===== config.mk =====
export PLATFORM = asap7
export DESIGN_NAME = store_merge_unit
export DESIGN_NICKNAME = d
export VERILOG_FILES = /design/src/rtl/store_merge_unit.sv
export SDC_FILE = /design/constraint.sdc
export NUM_CORES = 1
export LEC_CHECK = 0
export ABC_AREA = 0
export BUFFER_PORTS_ARGS = -buffer_cell BUFx2_ASAP7_75t_R
export CAP_MARGIN = 25
export CORE_AREA = 3 3 20 20.2
export CORNER = WC
export DETAILED_ROUTE_END_ITERATION = 8
export DIE_AREA = 0 0 23 23.2
export HOLD_SLACK_MARGIN = 15.0
export PLACE_DENSITY = 0.49
export SLEW_MARGIN = 0
export SYNTH_ARGS = -nofsm -noshare
export SYNTH_HDL_FRONTEND = slang
export SYNTH_SLANG_ARGS = --single-unit

===== constraint.sdc =====
# times in ps, capacitances in fF
create_clock -name clk -period 1041 [get_ports clk]
set_input_delay 260.25 -clock clk [delete_from_list [all_inputs] [get_ports clk]]
set_output_delay 260.25 -clock clk [all_outputs]
set_load 2 [all_outputs]

===== src/rtl/store_merge_unit.sv =====
// rtl/store_merge_unit.sv - read-modify-write store narrowing for a word-only data memory
//
// Purpose: accepts an SB/SH/SW store and narrows the register value to the
// addressed big-endian byte or halfword lane. That lane is merged into the
// existing memory word by a read followed by a write, because the memory has
// no byte enables. Word stores skip the read. Misaligned or reserved-size
// requests are rejected without touching memory.
//
// Ports:
//   clk, rst         rising-edge clock, asynchronous active-low reset
//   req_valid/ready  store request handshake; ready only while idle
//   req_addr         byte address
//   req_size         00 byte, 01 halfword, 10 word, 11 reserved
//   req_data         register value (low byte/halfword used for narrow stores)
//   req_done         one-cycle pulse when the store has committed
//   req_err          one-cycle pulse on a misaligned or reserved-size request
//   mem_addr         word-aligned memory address
//   mem_rd / mem_wr  read / write strobes, held until mem_ack
//   mem_wdata        full merged word
//   mem_rdata        read data, valid with mem_ack during a read
//   mem_ack          memory completion, one or more cycles after the strobe
module store_merge_unit #(
  parameter int DATA_SIZE = 32,
  parameter int ADDR_SIZE = 32
) (
  input  logic                 clk,
  input  logic                 rst,
  input  logic                 req_valid,
  output logic                 req_ready,
  input  logic [ADDR_SIZE-1:0] req_addr,
  input  logic [1:0]           req_size,
  input  logic [DATA_SIZE-1:0] req_data,
  output logic                 req_done,
  output logic                 req_err,
  output logic [ADDR_SIZE-1:0] mem_addr,
  output logic                 mem_rd,
  output logic                 mem_wr,
  output logic [DATA_SIZE-1:0] mem_wdata,
  input  logic [DATA_SIZE-1:0] mem_rdata,
  input  logic                 mem_ack
);

  localparam int SHW = $clog2(DATA_SIZE);

  typedef enum logic [2:0] {
    S_IDLE,
    S_READ,
    S_WRITE,
    S_DONE,
    S_ERR
  } state_t;

  state_t state_q, state_d;

  logic [ADDR_SIZE-1:0] addr_q;
  logic [DATA_SIZE-1:0] wdata_q;
  logic [1:0]           off_q;
  logic                 half_q;
  logic [15:0]          data_q;

  logic                 accept;
  logic                 bad_req;
  logic [SHW-1:0]       shift;
  logic [DATA_SIZE-1:0] lane_mask;
  logic [DATA_SIZE-1:0] lane_data;
  logic [DATA_SIZE-1:0] merged;

  assign accept = req_valid && (state_q == S_IDLE);

  always_comb begin
    bad_req = 1'b0;
    case (req_size)
      2'b01:   bad_req = req_addr[0];
      2'b10:   bad_req = (req_addr[1:0] != 2'b00);
      2'b11:   bad_req = 1'b1;
      default: bad_req = 1'b0;
    endcase
  end

  always_comb begin
    state_d   = state_q;
    req_ready = 1'b0;
    req_done  = 1'b0;
    req_err   = 1'b0;
    mem_rd    = 1'b0;
    mem_wr    = 1'b0;
    case (state_q)
      S_IDLE: begin
        req_ready = 1'b1;
        if (req_valid) begin
          if (bad_req)                state_d = S_ERR;
          else if (req_size == 2'b10) state_d = S_WRITE;
          else                        state_d = S_READ;
        end
      end
      S_READ: begin
        mem_rd = 1'b1;
        if (mem_ack) state_d = S_WRITE;
      end
      S_WRITE: begin
        mem_wr = 1'b1;
        if (mem_ack) state_d = S_DONE;
      end
      S_DONE: begin
        req_done = 1'b1;
        state_d  = S_IDLE;
      end
      S_ERR: begin
        req_err = 1'b1;
        state_d = S_IDLE;
      end
      default: state_d = S_IDLE;
    endcase
  end

  // Big-endian lanes: byte offset 0 is the most significant byte, halfword
  // offset 0 is the upper half.
  always_comb begin
    shift = '0;
    if (half_q) begin
      shift = off_q[1] ? SHW'(0) : SHW'(16);
    end else begin
      case (off_q)
        2'd0:    shift = SHW'(24);
        2'd1:    shift = SHW'(16);
        2'd2:    shift = SHW'(8);
        default: shift = SHW'(0);
      endcase
    end
    lane_mask = (half_q ? DATA_SIZE'(16'hFFFF) : DATA_SIZE'(8'hFF)) << shift;
    lane_data = (half_q ? DATA_SIZE'(data_q) : DATA_SIZE'(data_q[7:0])) << shift;
    merged    = (mem_rdata & ~lane_mask) | (lane_data & lane_mask);
  end

  always_ff @(posedge clk or negedge rst) begin
    if (!rst) state_q <= S_IDLE;
    else      state_q <= state_d;
  end

  always_ff @(posedge clk or negedge rst) begin
    if (!rst) begin
      addr_q  <= '0;
      wdata_q <= '0;
      off_q   <= '0;
      half_q  <= 1'b0;
      data_q  <= '0;
    end else begin
      if (accept && !bad_req) begin
        addr_q <= {req_addr[ADDR_SIZE-1:2], 2'b00};
        off_q  <= req_addr[1:0];
        half_q <= req_size[0];
        data_q <= req_data[15:0];
        if (req_size == 2'b10) wdata_q <= req_data;
      end
      if ((state_q == S_READ) && mem_ack) wdata_q <= merged;
    end
  end

  assign mem_addr  = addr_q;
  assign mem_wdata = wdata_q;

endmodule


### Yosys cells after proc, flatten, opt, wreduce, memory -nomap -nowiden

Cells that the tools add are included.

| storage, ports and cells | value |
|---|---|
| bits in registers | 84 |
| latch bits | 0 |
| RAM bits | 0 |
| bits in read-only memories | 0 |
| output and inout port bits | 69 |
| word-level logic and storage cells | 55 |
| memories kept | 0 |

| operators by class | value |
|---|---|
| add/subtract/negate cells | 0 |
| $mul | 0 |
| div/mod/pow operators | 0 |
| magnitude comparators | 0 |
| equal/unequal tests | 12 |
| shift operators | 2 |
| multiplexer cells | 20 |
| bitwise gates (word level) | 4 |
| reductions and logical operators | 11 |

Operator list:

| operator | number |
|---|---|
| $mux W32 | 3 |
| $and A32 B32 Y32 | 2 |
| $shl A16 B5 Y32 | 2 |
| $mux W16 | 2 |
| $not A32 Y32 | 1 |
| $or A32 B32 Y32 | 1 |
| $pmux W5 S3 | 1 |
| $mux W3 | 4 |
| $mux W5 | 2 |
| $pmux W3 S3 | 1 |
| $eq A2 B2 Y1 const B | 3 |
| $eq A3 B2 Y1 const B | 2 |
| $ne A2 B2 Y1 const B | 3 |
| $reduce_bool A2 Y1 | 3 |
| $mux W1 | 5 |
| $eq A2 B1 Y1 const B | 2 |
| $eq A3 B1 Y1 const B | 1 |
| $eq A3 B3 Y1 const B | 1 |
| $logic_and A1 B1 Y1 | 3 |
| $logic_not A3 Y1 | 1 |
| $pmux W1 S3 | 1 |
| $reduce_and A3 Y1 | 1 |
| $logic_not A2 Y1 | 1 |
| $mux W2 | 1 |
| other kinds (2) | 2 |

### Longest topological paths before layout

Gate-level depths: netlist (run 1).

| depth | value |
|---|---|
| word-level depth | 8 |
| depth in mapped cells | 8 |

### Worst setup path after synthesis (run 1)

No wires, ideal clock.

| path | value |
|---|---|
| kind | input -> register |
| start | input port req_addr[0] |
| end | register wdata_q[16], in the netlist mem_wdata[16] |
| arrival | 526.2 ps |
| slack | 476.3 ps |
| stages on the path | 7 |
| buffers on the path | 2 |
| cells stage by stage | OR2x2 > OR5x1 > BUFx6f > AND2x4 > BUFx12f > AO221x1 > OAI21x1 |

| on the way | value |
|---|---|
| cells in the longest elaborated chain, start to end | 6 |

Ends and longest elaborated chain:

| element | line | source |
|---|---|---|
| start, declared | 30 | `input logic [ADDR_SIZE-1:0] req_addr,` |
| $reduce_bool A2 Y1 | 74 | `2'b10: bad_req = (req_addr[1:0] != 2'b00);` |
| $pmux W1 S3 * | 72 | `case (req_size)` |
| $logic_not A1 Y1 * | 148 | `if (accept && !bad_req) begin` |
| $logic_and A1 B1 Y1 * | 148 |  |
| $reduce_bool A2 Y1 (no source line) * | n/a |  |
| $reduce_and A2 Y1 (no source line) * | n/a |  |
| end signal, assigned | 153 | `if (req_size == 2'b10) wdata_q <= req_data;` |
| end signal, assigned | 155 | `if ((state_q == S_READ) && mem_ack) wdata_q <= merged;` |
| end, declared | 56 | `logic [DATA_SIZE-1:0] wdata_q;` |

Every way passes the cells marked *; elsewhere a longest branch is shown, timed or not.
A chain may end at the register's enable or synchronous reset.

### Final worst setup path (run 1)

| path | value |
|---|---|
| start | input port req_size[0] |
| end | register data_q[7] |

| on the way | value |
|---|---|
| cells in the longest elaborated chain, start to end | 4 |
| elaborated cells between the ends (all ways) | 6 |
| those cells by class | 3 x eq/ne; 1 x mux; 2 x reduce/logical |

Ends and longest elaborated chain:

| element | line | source |
|---|---|---|
| start, declared | 31 | `input logic [1:0] req_size,` |
| $eq A2 B2 Y1 or $eq A2 B1 Y1 (tied branches) | 72 |  |
| $pmux W1 S3 * | 72 |  |
| $logic_not A1 Y1 * | 148 |  |
| $logic_and A1 B1 Y1 * | 148 |  |
| end signal, assigned | 152 | `data_q <= req_data[15:0];` |
| end, declared | 59 | `logic [15:0] data_q;` |

Marked as above.

==> Implementation_results.wiki, run 1 <==
{| class="wikitable"
! Metric !! Value
|-
| Die Area || around 530 um^2
|-
| Final estimated routing congestion in global placement || 0.520
|-
| Max Freq || approximately 1500 MHz
|-
| Cell Count Post-Placement || approximately 800
|-
| Max rail drop VDD || 0.000924 V
|-
| Worst Skew || 5.65 ps
|-
| Chip Height || 23.2 um
|-
| Final Routed Wirelength || 2.17 mm
|-
| Filler cells || about 1.4k
|-
| Outcome || completed
|-
| Worst-Skew Late Latency || 95 ps
|-
| Start of the worst register-to-register path || state_q[0]
|-
| Seq cells post-synth || 84
|-
| Type of the most critical hold path || register to register
|-
| Wire length the detailed router placed on M2 || 775 um
|-
| Share of synthesized area occupied by flip-flops and latches || 48.9%
|-
| Top cells by area, synth || DFFASRHQNx1 49%, AO21x1 7.7%, NOR2x1 6.9%, INVx1 5.7%, OA21x2 5.2%
|-
| Design internal power || 239 uW
|-
| Minimum clock period after layout || 647 ps
|-
| Most frequently used cell type in the post-synthesis netlist || INVx1
|-
| Leakage || 0.753 uW
|-
| Count of pins over their slew limit || 0
|-
| Area used by sequential logic in the layout || 31.8 um^2
|-
| Fraction of power consumed by the clock network || 11.4%
|-
| Synth area leader || DFFASRHQNx1
|-
| Die extent in x || approximately 23 um
|-
| Clock Sink Count || 84
|-
| Post-CTS resize count || 0
|-
| First-pass GRT wire length || 3.10 mm
|-
| Per-cell via count in the routed design || 6.12
|-
| Post-CTS Setup Inserts || 0
|-
| Power per standard cell area || 4700 nW/um^2
|-
| Unrepaired setup endpoints after global routing || no
|-
| Type of element capturing the critical path || register
|-
| Worst setup path start || req_size[0]
|-
| Slew at the pin closest to its max-slew limit || 241 ps
|-
| Arrival time of the worst setup path || 734 ps
|-
| Detail Placement HPWL || 1.71 mm
|-
| Flip-flop cell with the highest count after synthesis || DFFASRHQNx1
|-
| Part of the total power dissipated in combinational logic || 47.2%
|-
| Multi-input gate area in the final layout || between 20 and 30 um^2
|-
| Std-Cell Core Area || 284 um^2
|-
| Diode count || 0
|-
| CTS H-Tree Depth || 3
|-
| Slowest cell on the critical path || AND2x2
|-
| Clock transition time at the flip-flop clock pins of the worst setup and hold paths || 37 ps
|-
| Crit path max fanout || 72
|-
| Largest net degree at the start of global routing || 73
|-
| Final period utilization || 62.1%
|-
| Max stage delay on crit path || 114 ps
|-
| Required arrival time at the worst endpoint || approximately 1100 ps
|-
| Share of flip-flops with an asynchronous set or reset after synthesis || between 90% and 100%
|-
| Clock buffers created by TritonCTS || 9
|-
| Most frequent cells after synthesis || 85 x INVx1, 84 x DFFASRHQNx1, 57 x AO21x1
|-
| Net load switching power || 155 uW
|-
| Clock root buffer || BUFx4
|-
| Fin Setup TNS || 0 ps
|-
| Buffers on Ports || 168
|-
| Final std cells w/o fill || 825
|-
| Count of different cell masters after synthesis || 29
|-
| Residual overflow from global routing || 0
|-
| Number of synthesis warnings || 1
|-
| Sw frac || 39.2%
|-
| Sequential fraction of design power || about two fifths
|-
| Cell breakdown of the critical path || BUFx2 -> OR3x1 -> AOI211x1 -> AND2x2 -> BUFx6f -> NOR2x1 -> AO21x1
|-
| Antenna-violating nets left || 0
|-
| Drt wl/cell || around 2.6 um
|-
| Detailed-router iteration count before antenna repair || 4
|-
| Tightest slew margin relative to the limit || 24.6%
|-
| Syn Inst Count || 459
|-
| Ratio of cells with drive above 1 in the final layout || 37.4%
|-
| Average cell area after synthesis || 0.142 um^2
|-
| # IOs || 171
|-
| # rows || 62
|-
| Cell area after synthesis || around 65 um^2
|-
| Max cap viols || 0
|-
| Sort of element at the start of the critical path || primary input
|-
| Net count, final || 799
|-
| Proportion of netlist area held by the largest area contributor || 48.9%
|-
| Start point of the worst hold path || mem_wdata[20]
|-
| Routed vias || 5047
|-
| Amount of wire on M4 after detailed routing || approximately 360 um
|-
| Cts hold-fix bufs || 0
|-
| Final setup violation count || 0
|-
| Amount of wire on M3 after detailed routing || 836 um
|-
| Initial cell density of the core || 22.9%
|-
| Number of buffers on the longest clock path || 2
|-
| Area added between synthesis and finish || 28.9%
|-
| Count of cells along the worst register-to-register path || 6
|-
| DRC viols || 0
|-
| Via count of the first global-routing pass || 4862
|-
| Worst hold path cell count || 1
|-
| First-iteration detailed-routing DRC count || 94
|-
| Clock tree from TritonCTS || built
|-
| Post-Route Utilization || between 20% and 30%
|-
| Total global routing track utilization || under 10%
|-
| CP Class || primary input to register
|-
| Number of hold violations in the final report || 0
|}
[metal layers]
metal  global-route usage, %  share of wire (%)  vias up
M3                      7.89                 39      301
M4                      4.10                 17      104
M7                         0                  0        -
M5                      2.98                9.1        0
M6                         0                  0        0
M1                         -                  -     1907
M2                      9.35                 36     2735
[state kept, by name, indices dropped and copies added (netlist names)]
name       flops
mem_wdata     32
data_q        16
state_q        3
mem_addr      30
half_q         1
off_q          2
[layout by cell type (no fill, tap or decap), types with 16 or more instances in the layout]
cell         instances
BUFx2              170
INVx1               85
DFFASRHQNx1         84
TIEHIx1             84
AO21x1              57
NOR2x1              51
OA21x2              33
NAND2x1             23
OR2x2               19
OA222x2             16
AO221x1             16
OAI21x1             16
[final timing paths]
check | endpoint | slack, ps
max | data_q[7] | 394
min | mem_wdata[20] | 81
max reg2reg | data_q[7] | 442
min reg2reg | mem_wdata[20] | 81
max in group asynchronous | mem_addr[30] | 635
min in group asynchronous | mem_wdata[31] | 192
[power by group through the flow]
stage	sequential [uW]	clock, uW	combinational, uW
floorplan	156	0	141
detailed placement	165	0	191
global route	166	48.7	201
finish	163	44.8	186
global placement	166	0	190
CTS	164	46.3	191
[worst max-delay path, delay by kind of cell]
kind | cells | cell delay, ps
and+or+nand+nor | 3 | 208
buffers and inverters | 2 | 128
AOI/OAI and AO/OA | 2 | 73
[stage by stage]
step / cell area [um^2] / hold slack [ps] / total power [uW] / setup WS, ps
after global placement: 82.3 / 81.6 / 356 / 321
after CTS: 83.9 / 81.8 / 401 / 401
after detailed placement: 82.3 / 82.4 / 356 / 317
after floorplan: 68.7 / 79.1 / 296 / 476
after global routing: 83.9 / 83.3 / 416 / 384
final: 83.9 / 81.0 / 394 / 394
[kinds of logic after synthesis]
logic type	count (synthesis)	synth area share, %
compound gates	148	25.8
buf+inv	115	9.93
flops	84	48.9
other cells	2	0.134
simple gates	110	15.2
[cell type report]
class / instances / share of cell area (%)
clock buffer: 11 / 1.51
inverter: 86 / 4.50
tie: 86 / 4.48
sequential: 84 / 38.0
multi-input combinational: 258 / 31.8
timing repair buffer: 172 / 15.1
tap: 124 / 4.31
clock inverter: 4 / 0.348
Power figures use the tool's default switching activity.
==> run 2, diff against run 1 <==
clock period = 620 ps   (was 1041 ps; I/O delays follow)
==> Implementation_results.wiki, run 2 (synthesis results as in run 1) <==
{| class="wikitable"
! Metric !! Value
|-
| Outcome || completed
|-
| First-iteration detailed-routing DRC count || 124 (+32%)
|-
| Unrepaired setup endpoints after global routing || no
|-
| Max Freq || 1910 MHz
|-
| DRC viols || 0 (unchanged)
|-
| Antenna-violating nets left || 0 (unchanged)
|-
| Reg-to-reg setup timing slack || 130 ps (-313 ps)
|-
| Final setup violation count || 0 (unchanged)
|-
| Most common cell after layout, fill and taps aside || BUFx2
|-
| Clock transition time at the flip-flop clock pins of the worst setup and hold paths || 39 ps (+2 ps)
|-
| Std-Cell Core Area || 284 um^2 (unchanged)
|-
| Final Hold Slack || 80.7 ps (-0.297 ps)
|-
| Cts hold-fix bufs || 0 (unchanged)
|-
| Detailed-router iteration count before antenna repair || 4 (unchanged)
|-
| Type of element capturing the critical path || output port
|-
| Required arrival time at the worst endpoint || 465 ps (-663 ps)
|-
| Tightest slew margin relative to the limit || 26.7% (+2.1 points)
|-
| Final period utilization || ~84%
|-
| Area added between synthesis and finish || 29.9%
|-
| Routed vias || 5022 (-0.50%)
|-
| Worst hold path cell count || 1 (unchanged)
|-
| Placed standard-cell area || 82.9 um^2 (+0.74%)
|-
| Chip Height || 23.2 um (unchanged)
|-
| Worst-Skew Late Latency || 97 ps (+2 ps)
|-
| Initial cell density of the core || 22.9% (unchanged)
|-
| Number of buffers on the longest clock path || 2 (unchanged)
|-
| Type of the most critical hold path || register to register
|-
| Worst Skew || 7.10 ps (+1.45 ps)
|-
| Post-CTS Setup Inserts || 0 (unchanged)
|-
| Drt wl/cell || 2.60 um (-1.0%)
|-
| Number of hold violations in the final report || 0 (unchanged)
|-
| Total global routing track utilization || 4.83% (-0.022 points)
|-
| Arrival time of the worst setup path || 368 ps (-366 ps)
|-
| Count of cells along the worst register-to-register path || 4 (-2)
|-
| Largest net degree at the start of global routing || 48 (-34%)
|-
| Power per standard cell area || 7850 nW/um^2 (+67%)
|-
| Cell Count Post-Placement || 817 (+0.86%)
|-
| First-pass GRT wire length || 3.07 mm (-1.2%)
|-
| Via count of the first global-routing pass || 4765 (-2.0%)
|-
| Slowest cell on the critical path || DFFASRHQNx1
|-
| Die extent in x || 23 um (unchanged)
|-
| Ratio of cells with drive above 1 in the final layout || 38.0% (+0.62 points)
|-
| Max stage delay on crit path || 146 ps (+32 ps)
|-
| # IOs || 171 (unchanged)
|-
| Flip-flop count of the largest register, all copies and words added || 32 (unchanged)
|-
| Commonest cells after routing, fill and taps aside || 175 x BUFx2, 85 x INVx1, 84 x DFFASRHQNx1, 84 x TIEHIx1, 57 x AO21x1
|-
| Post-Route Utilization || 29.8% (+0.24 points)
|-
| CP Class || register to output port
|-
| # rows || 62 (unchanged)
|-
| Clock root buffer || BUFx4
|-
| Final Routed Wirelength || 2.17 mm (-0.18%)
|-
| Sort of element at the start of the critical path || register
|-
| Cell breakdown of the critical path || NAND2x2 -> NOR2x1 -> BUFx2
|-
| Final std cells w/o fill || 832 (+0.85%)
|-
| Leakage || 0.769 uW (+2.0%)
|-
| Start of the worst register-to-register path || state_q[2]
|-
| Diode count || 0 (unchanged)
|-
| Net count, final || 806 (+0.88%)
|-
| Per-cell via count in the routed design || 6.04 (-1.3%)
|-
| CTS H-Tree Depth || 3 (unchanged)
|-
| Max cap viols || 0 (unchanged)
|-
| Max rail drop VDD || 0.00157 V (+70%)
|-
| Worst r2r dst || mem_wdata[8]
|-
| Filler cells || 1454 (+1.5%)
|-
| Clock tree from TritonCTS || built
|-
| Fin Setup TNS || 0 ps (unchanged)
|-
| Final estimated routing congestion in global placement || 0.518 (-0.35%)
|-
| Total non-filler cell area in the finished layout || 84.5 um^2 (+0.80%)
|-
| Die Area || 534 um^2 (unchanged)
|-
| Endpoint of the worst hold-timing path || mem_wdata[0]
|-
| Clock buffers created by TritonCTS || 9 (unchanged)
|-
| Buffers on Ports || 168 (unchanged)
|-
| Minimum clock period after layout || about 520 ps
|-
| Crit path max fanout || 9 (-88%)
|-
| Residual overflow from global routing || 0 (unchanged)
|-
| Slew at the pin closest to its max-slew limit || 235 ps (-6.56 ps)
|-
| Post-CTS resize count || 0 (unchanged)
|-
| Clock Sink Count || 84 (unchanged)
|-
| Count of pins over their slew limit || 0 (unchanged)
|-
| Detail Placement HPWL || 1.75 mm (+2.2%)
|-
| Start point of the worst hold path || mem_wdata[0]
|}
==> run 2: cell count changes in the layout (fill, tap and decap cells not counted) <==
| cell | previous run | this run |
|---|---|---|
| INVx5 | 0 | 1 |
| BUFx8 | 2 | 1 |
| BUFx2 | 170 | 175 |
| BUFx6f | 1 | 2 |
| INVx3 | 4 | 2 |
| BUFx10 | 0 | 1 |
| BUFx3 | 0 | 2 |
==> run 2: worst max path at each step <==
stage	startpoint	endpoint	slack, ps	depth (start not counted)
2_1_floorplan	req_addr[0]	mem_wdata[16]	161	7
3_5_place_dp	mem_ack	mem_wdata[11]	101	5
6_report	state_q[2]	mem_rd	97	3
4_1_cts	state_q[2]	mem_rd	92	3
3_3_place_gp	mem_ack	mem_wdata[9]	98	5
5_1_grt	state_q[2]	mem_rd	69	3
==> run 2: cell type report <==
class | instances | area, um^2 | share of cell area [%]
multi-input combinational | 258 | 26.7 | 31.6
inverter | 86 | 3.78 | 4.47
sequential | 84 | 31.8 | 37.7
timing repair buffer | 179 | 13.3 | 15.7
tie | 86 | 3.76 | 4.45
clock buffer | 12 | 1.37 | 1.62
tap | 124 | 3.62 | 4.28
clock inverter | 3 | 0.248 | 0.293
==> run 2: routing by layer <==
layer  share of wire, %  GRT usage (%)  wire, um  vias to the layer above
M1                    -              -         -                     1921
M2                   34           8.91       746                     2713
M3                   37           7.52       811                      284
M4                   17           4.46       360                      104
M5                   11           3.48       247                        0
M6                    0              0         0                        0
M7                    0              0         0                        -
==> run 2: stage by stage <==
stage | total power [uW] | worst slack, ps
floorplan | 497 | 161
global placement | 597 | 98.1
detailed placement | 598 | 101
CTS | 675 | 91.7
global route | 699 | 68.6
finish | 663 | 97.5
==> run 2: worst max-delay path: cells and delay by family, from the launching register on <==
kind / cells / cell delay, ps
flip-flops: 1 / 146
AND/OR/NAND/NOR: 2 / 85
buffers and inverters: 1 / 38
==> run 2: power by group <==
| group | switching, uW | internal, uW | leakage, uW | total [uW] |
|---|---|---|---|---|
| logic | 165 | 154 | 0.541 | 320 |
| registers | 49.8 | 216 | 0.200 | 266 |
| clock network | 44.0 | 33.1 | 0.0272 | 77.2 |
